### src/rtl/easyaxi_mst_ar_pkg.sv
// easyaxi_mst_ar_pkg
//   Shared definitions for the easy_axi master channels: default AXI ID/address
//   widths and the master FSM state encoding (reusable by an R-channel master).
package easyaxi_mst_ar_pkg;

    localparam int unsigned EASYAXI_ID_WIDTH   = 4;
    localparam int unsigned EASYAXI_ADDR_WIDTH = 32;

    typedef enum logic {
        EASYAXI_MST_IDLE  = 1'b0,
        EASYAXI_MST_ISSUE = 1'b1
    } easyaxi_mst_state_e;

endpackage

### src/rtl/easyaxi_mst_ar_stall_timer.sv
// easyaxi_stall_timer
//   Counts consecutive stall cycles and raises a sticky error once TIMEOUT_CYC
//   consecutive stalls have been seen. Reusable on AW/W channels.
// Ports:
//   clk   in  clock
//   rst   in  synchronous reset, active-high
//   stall in  valid & ~ready for the watched channel
//   clr   in  clears the counter and the sticky error
//   err   out sticky timeout flag
module easyaxi_stall_timer #(
    parameter int unsigned TIMEOUT_CYC = 64,
    parameter int unsigned TO_W        = 8
) (
    input  logic clk,
    input  logic rst,
    input  logic stall,
    input  logic clr,
    output logic err
);

    localparam logic [TO_W-1:0] LIMIT    = TO_W'(TIMEOUT_CYC);
    localparam logic [TO_W-1:0] LIMIT_M1 = TO_W'(TIMEOUT_CYC - 1);

    logic [TO_W-1:0] cnt;

    always_ff @(posedge clk) begin
        if (rst) begin
            cnt <= '0;
            err <= 1'b0;
        end else begin
            // Any non-stall cycle (handshake or idle) breaks the run of stalls.
            if (clr || !stall)
                cnt <= '0;
            else if (cnt != LIMIT)
                cnt <= cnt + 1'b1;

            // Set on the edge where the counter reaches LIMIT.
            if (clr)
                err <= 1'b0;
            else if (stall && cnt == LIMIT_M1)
                err <= 1'b1;
        end
    end

endmodule

### src/rtl/easyaxi_mst_ar.sv
// easyaxi_mst_ar
//   AXI read-address channel master. On start (with enable) issues REQ_NUM AR
//   requests with incrementing ID and address, holding valid/payload stable until
//   accepted, and flags a slave that stalls TIMEOUT_CYC consecutive cycles.
// Ports:
//   clk, rst         clock, synchronous active-high reset
//   enable           run permission (level); low aborts after the current handshake
//   start            one-cycle run request, honoured only in IDLE with enable
//   axi_mst_arvalid  AR valid
//   axi_mst_arready  AR ready from slave
//   axi_mst_arid     AR ID
//   axi_mst_araddr   AR address
//   busy             run in progress
//   done             one-cycle pulse when all REQ_NUM requests were accepted
//   timeout_err      sticky stall timeout flag
//   req_cnt          requests accepted in current/last run
module easyaxi_mst_ar
    import easyaxi_mst_ar_pkg::*;
#(
    parameter int unsigned                     AXI_ID_WIDTH   = EASYAXI_ID_WIDTH,
    parameter int unsigned                     AXI_ADDR_WIDTH = EASYAXI_ADDR_WIDTH,
    parameter int unsigned                     REQ_NUM        = 16,
    parameter int unsigned                     CNT_W          = 8,
    parameter logic [AXI_ADDR_WIDTH-1:0]       ADDR_BASE      = '0,
    parameter logic [AXI_ADDR_WIDTH-1:0]       ADDR_STEP      = AXI_ADDR_WIDTH'(4),
    parameter int unsigned                     TIMEOUT_CYC    = 64,
    parameter int unsigned                     TO_W           = 8
) (
    input  logic                      clk,
    input  logic                      rst,
    input  logic                      enable,
    input  logic                      start,
    output logic                      axi_mst_arvalid,
    input  logic                      axi_mst_arready,
    output logic [AXI_ID_WIDTH-1:0]   axi_mst_arid,
    output logic [AXI_ADDR_WIDTH-1:0] axi_mst_araddr,
    output logic                      busy,
    output logic                      done,
    output logic                      timeout_err,
    output logic [CNT_W-1:0]          req_cnt
);

    localparam logic [CNT_W-1:0] LAST_CNT = CNT_W'(REQ_NUM);

    easyaxi_mst_state_e        state, state_n;
    logic                      arvalid_n;
    logic [AXI_ID_WIDTH-1:0]   arid_n;
    logic [AXI_ADDR_WIDTH-1:0] araddr_n;
    logic                      done_n;
    logic [CNT_W-1:0]          req_cnt_n;
    logic [CNT_W-1:0]          cnt_inc;
    logic                      hs;
    logic                      start_ok;

    assign hs       = axi_mst_arvalid & axi_mst_arready;
    assign start_ok = (state == EASYAXI_MST_IDLE) & start & enable;
    assign cnt_inc  = req_cnt + 1'b1;
    assign busy     = (state == EASYAXI_MST_ISSUE);

    always_ff @(posedge clk) begin
        if (rst) begin
            state           <= EASYAXI_MST_IDLE;
            axi_mst_arvalid <= 1'b0;
            axi_mst_arid    <= '0;
            axi_mst_araddr  <= '0;
            done            <= 1'b0;
            req_cnt         <= '0;
        end else begin
            state           <= state_n;
            axi_mst_arvalid <= arvalid_n;
            axi_mst_arid    <= arid_n;
            axi_mst_araddr  <= araddr_n;
            done            <= done_n;
            req_cnt         <= req_cnt_n;
        end
    end

    always_comb begin
        state_n   = state;
        arvalid_n = axi_mst_arvalid;
        arid_n    = axi_mst_arid;
        araddr_n  = axi_mst_araddr;
        done_n    = 1'b0;
        req_cnt_n = req_cnt;
        unique case (state)
            EASYAXI_MST_IDLE: begin
                if (start_ok) begin
                    state_n   = EASYAXI_MST_ISSUE;
                    arvalid_n = 1'b1;
                    arid_n    = '0;
                    araddr_n  = ADDR_BASE;
                    req_cnt_n = '0;
                end
            end
            EASYAXI_MST_ISSUE: begin
                // Without a handshake everything holds; valid is never withdrawn.
                if (hs) begin
                    req_cnt_n = cnt_inc;
                    if (cnt_inc == LAST_CNT) begin
                        state_n   = EASYAXI_MST_IDLE;
                        arvalid_n = 1'b0;
                        done_n    = 1'b1;
                    end else if (!enable) begin
                        state_n   = EASYAXI_MST_IDLE;
                        arvalid_n = 1'b0;
                    end else begin
                        arid_n   = axi_mst_arid + 1'b1;
                        araddr_n = axi_mst_araddr + ADDR_STEP;
                    end
                end
            end
            default: state_n = EASYAXI_MST_IDLE;
        endcase
    end

    easyaxi_stall_timer #(
        .TIMEOUT_CYC (TIMEOUT_CYC),
        .TO_W        (TO_W)
    ) u_stall_timer (
        .clk   (clk),
        .rst   (rst),
        .stall (axi_mst_arvalid & ~axi_mst_arready),
        .clr   (start_ok),
        .err   (timeout_err)
    );

endmodule
### config.mk
export PLATFORM = asap7
export DESIGN_NAME = easyaxi_mst_ar
export DESIGN_NICKNAME = d
export VERILOG_FILES = /design/src/rtl/easyaxi_mst_ar_pkg.sv /design/src/rtl/easyaxi_mst_ar_stall_timer.sv /design/src/rtl/easyaxi_mst_ar.sv
export SDC_FILE = /design/constraint.sdc
export NUM_CORES = 1
export LEC_CHECK = 0
export ABC_AREA = 1
export BUFFER_PORTS_ARGS = -buffer_cell BUFx4_ASAP7_75t_R
export CORE_MARGIN = 1
export CORE_UTILIZATION = 64
export CORNER = BC
export DETAILED_ROUTE_END_ITERATION = 12
export PLACE_DENSITY = 0.88
export SETUP_SLACK_MARGIN = 5.0
export SYNTH_ARGS = -nofsm -noshare
export SYNTH_HDL_FRONTEND = slang
export SYNTH_SLANG_ARGS = --single-unit
export TNS_END_PERCENT = 100
### constraint.sdc
# times in ps, capacitances in fF
create_clock -name clk -period 610 [get_ports clk]
set_input_delay 61 -clock clk [delete_from_list [all_inputs] [get_ports clk]]
set_output_delay 61 -clock clk [all_outputs]
set_load 10 [all_outputs]
==> impl_results.md, run 1 <==
* Final hold vios at 0
* Worst setup EP type: flip-flop
* Via count at 4042
* Critical path startpoint category: flip-flop
* R2R cell count at 9
* Pleak at 39.4 nW
* Final setup fails at 0
* DIE AREA at 131 um2
* Achievable frequency at 2.50 GHz
* DR WL M3 at 517 um
* Hold/Removal Path Class: reg2reg
* Num rows at 34
* Maximum buffer depth of the clock tree at 2
* GRT Total Usage at 9.63%
* CTS tree: done
* Initial Util at 66.0%
* PD cells at 3840 nW/um2
* CP cell instances: BUFx3 -> INVx2 -> AND3x1 -> NOR2x2 -> AOI21x1 -> BUFx12f -> BUFx3 -> NAND2x1 -> AOI21x1
* Dominant synthesized flop cell: DFFHQNx1
* First-pass GRT wire length at 1700 um
* Top Layer Used: M5
* Multi-input logic area at 36.1 um2
* Syn Area/Cell at 0.114 um2
* Core area at 86.3 um2
* WL/cell at 1.71 um
* Cell variety after synth at 26
* Hold path depth at 1
* Crit path largest cell delay at 69 ps
* Htree depth at 2
* Crit path time final at 400 ps
* Mapped Cells at 497
* Crit path kind: reg2reg
* Remaining DRCs at 0
* Number of global-route vias before repair at 3796
* Post-cts resize count at 0
* CTS Sinks at 54
* Slew Viols, Final at 0
* Fillers at 467
* YS warnings at 1
* Antenna fix cells at 0
* Chip Height at 11.4 um
* Post-synthesis cell area at 56.9 um2
* Area Overhead vs Synth at 13.1%
* Tot Pwr at 0.247 mW
* Maximum VDD drop at 1.42 mV
* CP delay by family, top: buffers and inverters
* CTS Hold Bufs at 0
* Total Routed Length at 1040 um
* GP Congestion at 0.540
* Post-CTS setup buffers at 0
* Num CTS Buffers at 5
* Setup TNS at 0 ps
* Clock slew at reported path FFs at 42 ps
* Latest clock arrival within the worst-skew pair at 47 ps
* Total I/O pin count at 53
* Worst slew margin at 47.7%
* Worst Max-Slew Pin Slew at 167 ps
* M4 wire length at 94 um
* FF+latch count, synth at 54
* Slowest CP cell: NOR2x2
* Crit Path Max Fanout at 36
* DRT M2 WL at 402 um
* Worst EP required at 644 ps
* Clock root buffer: BUFx2
* Reg area at 15.7 um2
* Register area share after synthesis at 27.7%
* Crit path buf inv count at 4
* Arrival time worst endpoint at 434 ps
* Antenna viol nets, final at 0
* Share of layout cells above drive strength 1 at 20.9%
* NumNets Final at 545
* Vias per cell at 6.64
* Final Cycle Share at 65.5%
* Drt first pass iters at 3
* IO Port Bufs at 50
* Skew final at 5.85 ps
* Chip width at 11.4 um
* Largest net degree at the start of global routing at 37
* Max_cap viols at 0
* Initial DRC Count at 55
* Unrepaired setup endpoints after global routing: false
* DPL Wire Length at 799 um
* Critical path depth at 9
* Post-synth ARST share at 0%
* Gr ovfl total at 0
* Status: finished clean
cells by family (layout without fill, tap and decap cells):
group	count (synthesis)	in the layout	share of synthesized area, %
AND/OR/NAND/NOR	219	219	36.3
AO/OA/AOI/OAI	118	118	24.1
other	1	2	0.0769
buffers and inverters	94	137	8.74
XOR/XNOR	11	11	3.10
flip-flops	54	54	27.7
routing by layer:
| metal | global-route usage, % | vias up |
|---|---|---|
| M2 | 22.1 | 2135 |
| M5 | 2.08 | 0 |
| M1 | - | 1637 |
| M4 | 2.55 | 34 |
| M6 | 0 | 0 |
| M3 | 20.0 | 236 |
| M7 | 0 | - |
worst paths after layout:
path | from | endpoint | slack, ps
max | busy | axi_mst_araddr[28] | 210
min | u_stall_timer.err | u_stall_timer.err | 39
max reg2reg | busy | axi_mst_araddr[28] | 210
min reg2reg | u_stall_timer.err | u_stall_timer.err | 39
report_power, final:
part	internal, mW	switching [mW]
Combinational	0.00613	0.0206
Clock	0.0367	0.0494
Sequential	0.134	0.000346
Total	0.176	0.0704
registers in the layout, summed over array words and instances (netlist names):
register	count
axi_mst_araddr	30
req_cnt	8
u_stall_timer.cnt	8
axi_mst_arid	4
axi_mst_arvalid	1
busy	1
done	1
u_stall_timer.err	1
cell type report:
class                           instances  area share [%]
Clock inverter                          2           0.657
Multi-Input combinational cell        348            56.2
Clock buffer                            6            1.25
Sequential cell                        54            24.5
Timing Repair Buffer                   55            9.15
Tie cell                                2           0.136
Inverter                               74            5.10
Tap cell                               68            3.08
metrics by stage:
stage,hold slack (ps),setup WS [ps],cell area (um2),util (%),std cells
after floorplan,35.3,380,56.9,-,498
after global placement,36.3,193,62.5,72.5,598
after detailed placement,36.7,185,62.9,72.9,600
after CTS,39.3,174,64.1,74.3,608
after global routing,39.9,209,64.3,74.6,609
final,39.3,210,64.3,74.6,609
cells in the mapped netlist (all sizes together), types with 5 or more instances:
cell / n / share of area [%]
NAND2: 90 / 15
NOR2: 81 / 13
INV: 74 / 5.8
DFFHQN: 54 / 28
AOI21: 51 / 10
OAI21: 49 / 10
BUF: 20 / 3.0
AND2: 15 / 2.3
AND3: 14 / 2.2
XOR2: 11 / 3.1
OA21: 8 / 1.4
NOR3: 7 / 2.0
NAND3: 6 / 1.7
AO21: 5 / 0.77
cells in the final DEF, fill, tap and decap left out, types with 2 or more instances in the layout:
master	n
OAI21x1	49
XOR2x2	11
AND3x1	14
AOI211x1	2
OA211x2	2
OR2x2	2
BUFx4	50
AND4x1	2
NAND2x1	83
DFFHQNx1	54
AOI21x1	51
NOR2x1	80
TIELOx1	2
INVx2	3
AO21x1	5
OA21x2	8
INVx1	71
NAND3x1	6
NOR3x1	7
BUFx3	2
OR4x1	2
NAND2x2	7
BUFx2	5
AND2x2	15
Power figures use the tool's default switching activity.
==> inputs of run 2 (changes only) <==
--- a/config.mk
+++ b/config.mk
@@ -5,13 +5,13 @@
 export SDC_FILE = /design/constraint.sdc
 export NUM_CORES = 1
 export LEC_CHECK = 0
-export ABC_AREA = 1
+export ABC_AREA = 0
 export BUFFER_PORTS_ARGS = -buffer_cell BUFx4_ASAP7_75t_R
 export CORE_MARGIN = 1
-export CORE_UTILIZATION = 64
+export CORE_UTILIZATION = 57
 export CORNER = BC
 export DETAILED_ROUTE_END_ITERATION = 12
-export PLACE_DENSITY = 0.88
+export PLACE_DENSITY = 0.81
 export SETUP_SLACK_MARGIN = 5.0
 export SYNTH_ARGS = -nofsm -noshare
 export SYNTH_HDL_FRONTEND = slang
==> constraint.sdc (replaced) <==
# times in ps, capacitances in fF
create_clock -name clk -period 400 [get_ports clk]
set_input_delay 40 -clock clk [delete_from_list [all_inputs] [get_ports clk]]
set_output_delay 40 -clock clk [all_outputs]
set_load 10 [all_outputs]
==> run 2 against run 1 <==
  * Critical path depth down 4
  * Synthesized area shrank 25%
  * Wire length shrank 23%
  * Clock-buffer cell count up 1
  * Critical path type unchanged
  * Critical endpoint is now axi_mst_araddr[25]
==> impl_results.md, run 2 <==
* Critical path depth at 5
* Crit path launch: busy
* Total I/O pin count at 53
* Initial DRC Count at 90
* Final Cycle Share at 66.3%
* Largest register FFs at 30
* Core Util, Final at 69.2%
* Multi-input logic area at 23.4 um2
* Most common cell after layout, fill and taps aside: INVx1
* Num CTS Buffers at 5
* Latest clock arrival within the worst-skew pair at 44 ps
* Total Routed Length at 805 um
* Placement Setup Slack at 140 ps
* Top flop regs: axi_mst_araddr: 30 flops, req_cnt: 8 flops, u_stall_timer.cnt: 8 flops
* Final hold vios at 0
* Remaining DRCs at 0
* Core area at 72.3 um2
* Post-synth ARST share at 0%
* Maximum VDD drop at 3.05 mV
* Register share of total power at 51.7%
* Clock slew at reported path FFs at 38 ps
* Crit path time final at 265 ps
* GP Congestion at 0.526
* Net Sw Frac at 24.4%
* First-pass GRT wire length at 1350 um
* NetSw at 0.0977 mW
* Most frequent cell after synthesis: INVx1
* R2R cell count at 5
* DIE AREA at 114 um2
* CP delay by family, top: simple AND/OR/NAND/NOR gates
* Most frequent cells in the layout: 57 x INVx1, 54 x DFFHQNx1, 50 x BUFx4, 29 x OR3x1, 22 x AO21x1
* Dominant synthesized flop cell: DFFHQNx1
* CTS Hold Bufs at 0
* FF-to-FF Start: busy
* Antenna fix cells at 0
* Max_cap viols at 0
* Synth area leader: DFFHQNx1
* Crit Path Max Fanout at 16
* DPL Wire Length at 591 um
* Arrival time worst endpoint at 300 ps
* Clk pwr share at 39.0%
* NumNets Final at 399
* Crit path buf inv count at 1
* Comb power frac at 9.2%
* Critical path startpoint category: flip-flop
* Cell variety after synth at 36
* Maximum buffer depth of the clock tree at 2
* Setup TNS at 0 ps
* Crit path capture: axi_mst_araddr[25]
* R2R Setup Slk at 135 ps
* Slowest CP cell: DFFHQNx1
* Tot Pwr at 0.400 mW
* Worst setup EP type: flip-flop
* Top post-synthesis cells by count: 57 x INVx1, 54 x DFFHQNx1, 29 x OR3x1
* Achievable frequency at 3.77 GHz
* Yosys top cell area share at 36.7%
* Area contributors post-synth: DFFHQNx1 37%, OR3x1 5.9%, INVx1 5.8%
* Gr ovfl total at 0
* Num rows at 31
* Htree depth at 2
* Via count at 3232
* Top reg by flops: axi_mst_araddr
* Worst Max-Slew Pin Slew at 148 ps
* Reg area at 15.7 um2
* Antenna viol nets, final at 0
* Post-synthesis cell area at 42.9 um2
* CP cell instances: INVx2 -> AND3x1 -> AO21x1 -> AND5x1 -> OA31x2
* PD cells at 8010 nW/um2
* Fillers at 398
* Chip width at 10.7 um
* CTS Sinks at 54
* Worst slew margin at 53.8%
* Hold/Removal Path Class: in2reg
* WHS at 11.8 ps
* Final worst setup slack at 135 ps
* Initial Util at 59.4%
* GRT Total Usage at 8.89%
* Crit path largest cell delay at 75 ps
* Skew final at 4.50 ps
* Largest net degree at the start of global routing at 28
* Clock root buffer: BUFx2
* Final setup fails at 0
* RR Endpoint: axi_mst_araddr[25]
* Unrepaired setup endpoints after global routing: false
* IO Port Bufs at 50
* Post-cts resize count at 0
* Register area share after synthesis at 36.7%
* Pleak at 31.8 nW
* Cell Int Power at 0.303 mW
* Status: finished clean
* FF+latch count, synth at 54
* Crit path kind: reg2reg
* Mapped Cells at 351
* Worst EP required at 435 ps
* Syn Area/Cell at 0.122 um2
* YS warnings at 1
* Share of layout cells above drive strength 1 at 30.6%
* WL/cell at 1.76 um
* Area Overhead vs Synth at 16.5%
* Slew Viols, Final at 0
* Number of global-route vias before repair at 3051
* Chip Height at 10.7 um
* Post-CTS setup buffers at 0
* Vias per cell at 7.07
* Drt first pass iters at 2
* CTS tree: done
run 2: cell types whose count changed after synthesis, moves of 7 or more:
cell and delta:
OR2x2 +9, OAI21x1 -38, XOR2x2 -8, OR4x1 +10, NAND2x1 -72, NAND2x2 -7
OR3x1 +29, AOI21x1 -44, AO21x1 +17, NOR2x1 -68, INVx1 -14, AND4x1 +7
OA21x2 +9
run 2: layout make-up:
class,count,area share (%)
clock inverters,1,0.146
flip-flops and latches,54,31.5
tie cells,2,0.175
clock buffers,7,2.48
repair buffers,50,10.2
well taps,62,3.61
inverters,58,5.10
multi-input cells,223,46.8
run 2: cells by family (layout without fill, tap and decap cells):
logic type	Yosys count	after routing	synth area share (%)
buffers and inverters	73	116	8.69
AND/OR/NAND/NOR	136	136	30.1
flip-flops	54	54	36.7
other	1	2	0.102
AO/OA/AOI/OAI	81	81	22.2
XOR/XNOR	6	6	2.24
run 2: power by group through the flow:
stage / combinational [mW] / clock [mW] / sequential [mW]
2_1_floorplan: 0.0323 / 0 / 0.214
3_3_place_gp: 0.0366 / 0 / 0.215
3_5_place_dp: 0.0368 / 0 / 0.215
4_1_cts: 0.0369 / 0.157 / 0.207
5_1_grt: 0.0384 / 0.162 / 0.207
6_report: 0.0370 / 0.156 / 0.207
run 2: worst min-delay path by stage:
stage,from,end,slack [ps],cells past startpoint
6_report,rst,axi_mst_araddr[10],12,2
5_1_grt,rst,req_cnt[7],12,2
4_1_cts,rst,axi_mst_araddr[10],12,2
3_5_place_dp,u_stall_timer.err,u_stall_timer.err,38,1
3_3_place_gp,u_stall_timer.err,u_stall_timer.err,37,1
2_1_floorplan,u_stall_timer.err,u_stall_timer.err,35,1
run 2: layer usage:
metal | global-route usage (%) | vias up | routed length, um
M4 | 2.88 | 31 | 79
M5 | 2.44 | 0 | 28
M2 | 20.7 | 1685 | 319
M7 | 0 | - | 0
M1 | - | 1303 | -
M3 | 17.3 | 213 | 377
M6 | 0 | 0 | 0
run 2: per-stage QoR:
| stage | area (um2) | instances |
|---|---|---|
| after floorplan | 43.0 | 352 |
| after global placement | 48.7 | 449 |
| after detailed placement | 48.7 | 449 |
| after CTS | 50.0 | 457 |
| after global routing | 50.0 | 457 |
| final | 50.0 | 457 |
==> inputs of run 3 (changes only) <==
--- a/config.mk
+++ b/config.mk
@@ -8,10 +8,10 @@
 export ABC_AREA = 0
 export BUFFER_PORTS_ARGS = -buffer_cell BUFx4_ASAP7_75t_R
 export CORE_MARGIN = 1
-export CORE_UTILIZATION = 57
+export CORE_UTILIZATION = 52
 export CORNER = BC
 export DETAILED_ROUTE_END_ITERATION = 12
-export PLACE_DENSITY = 0.81
+export PLACE_DENSITY = 0.78
 export SETUP_SLACK_MARGIN = 5.0
 export SYNTH_ARGS = -nofsm -noshare
 export SYNTH_HDL_FRONTEND = slang
==> constraint.sdc (replaced) <==
# times in ps, capacitances in fF
create_clock -name clk -period 230 [get_ports clk]
set_input_delay 23 -clock clk [delete_from_list [all_inputs] [get_ports clk]]
set_output_delay 23 -clock clk [all_outputs]
set_load 10 [all_outputs]
==> run 3 against run 2 <==
  * Clock-buffer cell count unchanged
  * Combinational power rose by 86%
  * Non-clock buffer count increased by 14
  * Global-route usage down 0.87 points
  * Register-to-register slack lost 120 ps
  * Design area is 1.9% higher
  * Total power up 59%
  * Sequential share of layout area down 0.58 points
  * First-iteration DRC count increased by 1.1%
  * Utilization is 5.8 points lower
  * Critical path depth stayed put
  * Clock skew up 0.49 ps
  * Highest routed layer unchanged
==> impl_results.md, run 3 (same netlist as run 2, synthesis figures left out) <==
* Hold path depth at 3
* Initial Util at 53.4%
* Most common cell after layout, fill and taps aside: INVx1
* Drt first pass iters at 3
* DIE AREA at 123 um2
* Area Overhead vs Synth at 18.7%
* IO Port Bufs at 50
* Clock slew at reported path FFs at 35 ps
* Final setup fails at 0
* Remaining DRCs at 0
* Hold EP: u_stall_timer.err
* Num CTS Buffers at 5
* GP Congestion at 0.522
* Setup TNS at 0 ps
* R2R Setup Slk at 10 ps
* Latest clock arrival within the worst-skew pair at 45 ps
* M4 wire length at 79 um
* Crit path largest cell delay at 46 ps
* Net Sw Frac at 25.9%
* Core Util, Final at 63.4%
* Achievable frequency at 4.55 GHz
* Largest register FFs at 30
* Slowest CP cell: DFFHQNx1
* DR WL M3 at 385 um
* CTS Sinks at 54
* Chip width at 11.1 um
* WL/cell at 1.71 um
* Worst Max-Slew Pin Slew at 89.1 ps
* Antenna fix cells at 0
* Worst setup EP type: flip-flop
* Maximum VDD drop at 4.91 mV
* Final hold vios at 0
* NetSw at 0.165 mW
* PD cells at 12500 nW/um2
* Crit Path Max Fanout at 11
* Crit path time final at 220 ps
* Slew Viols, Final at 0
* Antenna viol nets, final at 0
* Max_cap viols at 0
* Number of global-route vias before repair at 2947
* Largest net degree at the start of global routing at 28
* R2R cell count at 5
* Worst slew margin at 72.1%
* Final instance area at 51.0 um2
* First-pass GRT wire length at 1320 um
* Most used cell, CP: OR3x2
* Status: finished clean
* Clk pwr share at 32.9%
* Pleak at 33.0 nW
* Share of layout cells above drive strength 1 at 33.3%
* Cell Int Power at 0.472 mW
* CP cell instances: OR4x2 -> OR3x2 -> OR3x2 -> OR4x1 -> AOI221x1
* GRT Total Usage at 8.02%
* Initial DRC Count at 91
* Final Cycle Share at 95.5%
* Placed inst area at 49.8 um2
* Htree depth at 2
* Hold/Removal Path Class: in2reg
* RR Endpoint: axi_mst_araddr[29]
* Gr ovfl total at 0
* Vias per cell at 6.95
* FF-to-FF Start: axi_mst_araddr[4]
* CTS tree: done
* Top reg by flops: axi_mst_araddr
* DRT M2 WL at 320 um
* Maximum buffer depth of the clock tree at 2
* WHS at 4.89 ps
* Chip Height at 11.1 um
* DPL Wire Length at 615 um
* Most frequent cells in the layout: 57 x INVx1, 54 x DFFHQNx1, 50 x BUFx4, 28 x OR3x1, 22 x AO21x1
* Worst EP required at 263 ps
* Core area at 80.4 um2
* Skew final at 4.98 ps
* Num rows at 33
* Total I/O pin count at 53
* Tot Pwr at 0.638 mW
* Top flop regs: axi_mst_araddr: 30 flops, req_cnt: 8 flops, u_stall_timer.cnt: 8 flops
* Total Routed Length at 814 um
* Via count at 3301
* Register share of total power at 56.3%
* Hold path start: axi_mst_arready
* Unrepaired setup endpoints after global routing: false
* Clock root buffer: BUFx2
* Comb power frac at 10.8%
* Crit path kind: reg2reg
* Arrival time worst endpoint at 253 ps
* Critical path startpoint category: flip-flop
* NumNets Final at 413
-- run 3: critical path: cells and delay by family, from the launching register on --
| family | cells | cell delay, ps |
|---|---|---|
| flip-flops | 1 | 46 |
| AO/OA/AOI/OAI | 1 | 13 |
| AND/OR/NAND/NOR | 4 | 147 |
-- run 3: routing by layer --
layer  track usage (%)  share of wire, %
M7                   0                 0
M6                   0                 0
M5                2.76               3.6
M4                2.43               9.7
M3                15.6                47
M2                18.3                39
-- run 3: worst max-delay path by stage --
stage                     slack (ps)                 end  cells past startpoint               from
after floorplan                   14     axi_mst_arid[1]                      6    axi_mst_arvalid
after global placement            12  axi_mst_araddr[29]                      5  axi_mst_araddr[4]
after detailed placement           8  axi_mst_araddr[29]                      5  axi_mst_araddr[4]
after CTS                          9  axi_mst_araddr[29]                      5  axi_mst_araddr[4]
after global routing               5  axi_mst_araddr[29]                      5  axi_mst_araddr[4]
final                             10  axi_mst_araddr[29]                      5  axi_mst_araddr[4]
-- run 3: power by group through the flow --
stage	combinational (mW)	clock, mW	sequential, mW
final	0.0690	0.210	0.359
after global routing	0.0715	0.219	0.359
after CTS	0.0690	0.210	0.359
after detailed placement	0.0685	0	0.373
after global placement	0.0682	0	0.373
after floorplan	0.0561	0	0.372
-- run 3: per-stage QoR --
stage | std cells | setup slack [ps]
6_report | 475 | 10.3
5_1_grt | 475 | 5.06
4_1_cts | 473 | 8.62
2_1_floorplan | 352 | 14.1
3_5_place_dp | 464 | 8.12
3_3_place_gp | 464 | 11.5
-- run 3: final cells by class --
type | instances | area [um2]
Tap cell | 66 | 1.92
Timing Repair Buffer | 64 | 6.31
Clock inverter | 1 | 0.0729
Fill cell | 440 | 29.4
Clock buffer | 7 | 0.831
Multi-Input combinational cell | 223 | 23.4
Inverter | 58 | 2.55
Sequential cell | 54 | 15.7
Tie cell | 2 | 0.0875
-- run 3: what timing repair did --
action,CTS,global route
setup buffers,0,2
hold endpoints to repair,3,0
endpoints found under the setup margin,1,1
pin swaps,0,1
hold buffers,1,0
gates resized for setup,1,0
